`src/rtl/ripple_carry_adder.sv`:
```
// Registered WIDTH-bit ripple-carry adder built from a chain of full-adder cells.
// Results, carry-out and status flags appear one clock after a valid input.

module full_adder (
    input  logic a,
    input  logic b,
    input  logic ci,
    output logic s,
    output logic co
);
    assign s  = a ^ b ^ ci;
    assign co = (a & b) | (a & ci) | (b & ci);
endmodule

module ripple_carry_adder #(
    parameter int WIDTH = 4
) (
    input  logic             clk,
    input  logic             rst,
    input  logic             in_valid,
    input  logic [WIDTH-1:0] A,
    input  logic [WIDTH-1:0] B,
    input  logic             Cin,
    output logic [WIDTH-1:0] Sum,
    output logic             Cout,
    output logic             Overflow,
    output logic             Zero,
    output logic             out_valid
);
    logic [WIDTH:0]   carry;
    logic [WIDTH-1:0] sum_c;
    logic             ovf_c;

    assign carry[0] = Cin;

    // Carry ripples cell to cell; no lookahead by design.
    for (genvar i = 0; i < WIDTH; i++) begin : g_cell
        full_adder u_fa (
            .a  (A[i]),
            .b  (B[i]),
            .ci (carry[i]),
            .s  (sum_c[i]),
            .co (carry[i+1])
        );
    end

    assign ovf_c = carry[WIDTH] ^ carry[WIDTH-1];

    always_ff @(posedge clk) begin
        if (rst) begin
            Sum       <= '0;
            Cout      <= 1'b0;
            Overflow  <= 1'b0;
            Zero      <= 1'b1;
            out_valid <= 1'b0;
        end else begin
            out_valid <= in_valid;
            if (in_valid) begin
                Sum      <= sum_c;
                Cout     <= carry[WIDTH];
                Overflow <= ovf_c;
                // Same value as ~|Sum after this edge, kept as a flop.
                Zero     <= ~|sum_c;
            end
        end
    end
endmodule

```
`config.mk`:
```
export PLATFORM = ihp-sg13g2
export DESIGN_NAME = ripple_carry_adder
export DESIGN_NICKNAME = d
export VERILOG_FILES = /design/src/rtl/ripple_carry_adder.sv
export SDC_FILE = /design/constraint.sdc
export NUM_CORES = 1
export LEC_CHECK = 0
export ABC_AREA = 1
export ABC_CLOCK_PERIOD_IN_PS = 1400
export BUFFER_PORTS_ARGS = -buffer_cell sg13g2_buf_2
export CELL_PAD_IN_SITES_DETAIL_PLACEMENT = 0
export CELL_PAD_IN_SITES_GLOBAL_PLACEMENT = 1
export CORE_AREA = 22 22 85 88
export DETAILED_ROUTE_END_ITERATION = 8
export DIE_AREA = 0 0 107 110
export MAX_ROUTING_LAYER = Metal4
export PLACE_DENSITY = 0.54
export SLEW_MARGIN = 25
export SYNTH_ARGS = -nofsm -noshare
export SYNTH_HDL_FRONTEND = slang
export SYNTH_SLANG_ARGS = --single-unit
```
`constraint.sdc`:
```
create_clock -name clk -period 1.4 [get_ports clk]
set_input_delay 0.35 -clock clk [delete_from_list [all_inputs] [get_ports clk]]
set_output_delay 0.35 -clock clk [all_outputs]
set_load 0.02 [all_outputs]
```
==> results_dict.tcl <==
set metrics [dict create \
    status "finished clean" \
    ant_nets 0 \
    drc 0 \
    cts_tree "done" \
    dieArea_um2 11800 \
    p_sw_share_pct 21.0 \
    netlist_instances 68 \
    cts_buffers 3 \
    synth-seq-cells 8 \
    layout.area.seq_um2 392 \
    cts_hold_buffers 0 \
    htreeDepth 1 \
    slew_violations 0 \
    leakage_nw 179 \
    io-pin-count 20 \
    synthTopCellsByCount "10 x inv_1, 10 x nand2_1, 9 x nand2_2" \
    port-buffer-count 19 \
    post_cts_resized 0 \
    num_rows 17 \
    fmax_ghz 0.914 \
    pwr-share-clk_pct 17.6 \
    grt_max_degree 7 \
    post_synth_instance_area_um2 913 \
    wl_metal2_um 873 \
    multiInputGateArea_um2 450 \
    yosysWarnings 1 \
    comb_power_share_pct 18.3 \
    start_util_pct 22.6 \
    layout.nets 111 \
    drive_gt1_share_pct 36.1 \
    die_w_um 107 \
    setup_tns_ns 0 \
    vias 442 \
    routabilityCongestion 0.615 \
    wl_metal3_um 847 \
    path_max_fanout 5 \
    worst_slew_pin_slew_ns 0.132 \
    synth_area_leaders "dfrbpq_1 43%, nand2_2 11%, nand2_1 8.0%" \
    gr-total-overflow 0 \
    yosys.cell_types.count 13 \
    diodes 0 \
    root_buffer "buf_2" \
    grt.total_usage_pct 3.20 \
    worstPathRequired_ns 1.44 \
    ir_worst_vdd_mv 1.51 \
    grt_pass1_vias 511 \
    min_period_ns 1.09 \
    syn_area_per_cell_um2 13.4 \
    rsz0062_at_grt "no" \
    cts.path.max_buffers 2 \
    routed_via_density 4.56 \
    clk_pin_slew_worst_paths_ns 0.05 \
    wire_per_inst_um 17.7 \
    internal_power_uw 407 \
    slew_headroom_pct 94.7 \
    clock-skew-final_ns 0 \
    taps 0 \
    antenna_found_initial 0 \
    area_delta_synth_final_pct 27.2 \
    grt_pass1_wl_mm 2.76 \
    drt-initial-drc-count 11 \
    synth.largest_area_cell "dfrbpq_1" \
    p_seq_share_pct 64.2 \
    drv_fanout 0 \
    min_from "Cout$_SDFFE_PP0P_" \
    hold_class "reg -> reg" \
    final_util_pct 28.7 \
    clock_sinks 8 \
    cp-startpoint "Cin" \
    max_cap_viol_count 0 \
    endpoint_kind "flop" \
    nFillCells 305 \
    routed_wirelength_mm 1.72 \
    drt_first_pass_iters 2 \
    die_h_um 110 \
    setup_viol 0 \
    cp.arrival_ns 1.13 \
    dpl.hpwl_mm 1.54 \
    post-route-period-util_pct 78.1 \
    crit_type "in -> reg" \
    postCtsSetupBuffers 0 \
    hold_violations 0 \
    power_switching_uw 108 \
    power_density_nw_per_um2 443 \
    r2r-start "Zero$_SDFFE_PP1P_" \
    wl_metal4_um 0 \
    clk_latency_ns 0.15 \
    yosysTopAreaCellShare_pct 42.9 \
    synthFlopType "dfrbpq_1" \
    seq_area_frac_synth_pct 42.9 \
    coreArea_um2 4040 \
    startpoint_type "input port" \
]
-- final timing paths --
check | to | slack [ns] | cells after the start
worst max-delay path | Zero$_SDFFE_PP1P_ | 0.31 | 12
worst min-delay path | Cout$_SDFFE_PP0P_ | 0.30 | 2
worst max register to register | Zero$_SDFFE_PP1P_ | 0.96 | 2
worst min register to register | Cout$_SDFFE_PP0P_ | 0.30 | 2
-- placed cells by master, fill, tap and decap left out --
| master | count |
|---|---|
| nor2_1 | 5 |
| tiehi | 8 |
| xnor2_1 | 2 |
| dfrbpq_1 | 8 |
| nand2b_2 | 2 |
| a21oi_1 | 6 |
| inv_1 | 10 |
| nand2_2 | 9 |
| nand2_1 | 10 |
| nor2_2 | 2 |
| o21ai_1 | 6 |
| buf_2 | 22 |
| buf_1 | 1 |
| nand3_1 | 6 |
-- through the flow --
step                      area [um^2]  setup slack (ns)  power, mW  instances  hold slack (ns)
after CTS                        1160             0.296      0.522         97            0.310
after floorplan                   963             0.310      0.396         75            0.337
after detailed placement         1130             0.133      0.431         94            0.296
after global placement           1130             0.160      0.430         94            0.292
final                            1160             0.306      0.515         97            0.303
after global routing             1160             0.185      0.546         97            0.331
-- power groups by stage --
stage | Combinational (mW) | Sequential [mW] | Clock (mW)
final | 0.0940 | 0.330 | 0.0904
after floorplan | 0.0520 | 0.344 | 0
after detailed placement | 0.0965 | 0.335 | 0
after CTS | 0.0967 | 0.330 | 0.0950
after global placement | 0.0956 | 0.335 | 0
after global routing | 0.108 | 0.331 | 0.108
-- worst max-delay path, cell delays in order --
cell and delay [ns]:
buf_2 0.06, nand2_2 0.06, nand2_2 0.04, nand3_1 0.09, nand2_1 0.07, nand2_1 0.07
nand2b_2 0.07, nand2_2 0.05, xnor2_1 0.13, nor2_2 0.07, nand2_2 0.06, nand2_2 0.03
-- per-layer routing --
metal   share of wire [%]  GRT usage, %  vias up
Metal4                  0             0        0
Metal2                 51          5.19      173
Metal1                  -             -      269
Metal3                 49          4.14        0
Metal5                  0             -        -
-- logic make-up after synthesis --
group,share of synthesized area [%]
xor+xnor,3.18
buf+inv,6.96
other cells,0.795
flops,42.9
simple gates,34.2
compound gates,11.9
-- registers in the layout, summed over array words and instances, names as in the netlist --
name and flops:
Sum 4, Cout 1, Overflow 1, Zero 1
out_valid 1
-- area by class of cell --
type                            instances  area share (%)
Inverter                               10            4.69
Sequential cell                         8            33.7
Timing Repair Buffer                   20            15.5
Tie cell                                8            5.00
Multi-Input combinational cell         48            38.7
Clock buffer                            3            2.34
Note: power is estimated with default switching activity, not from simulation.
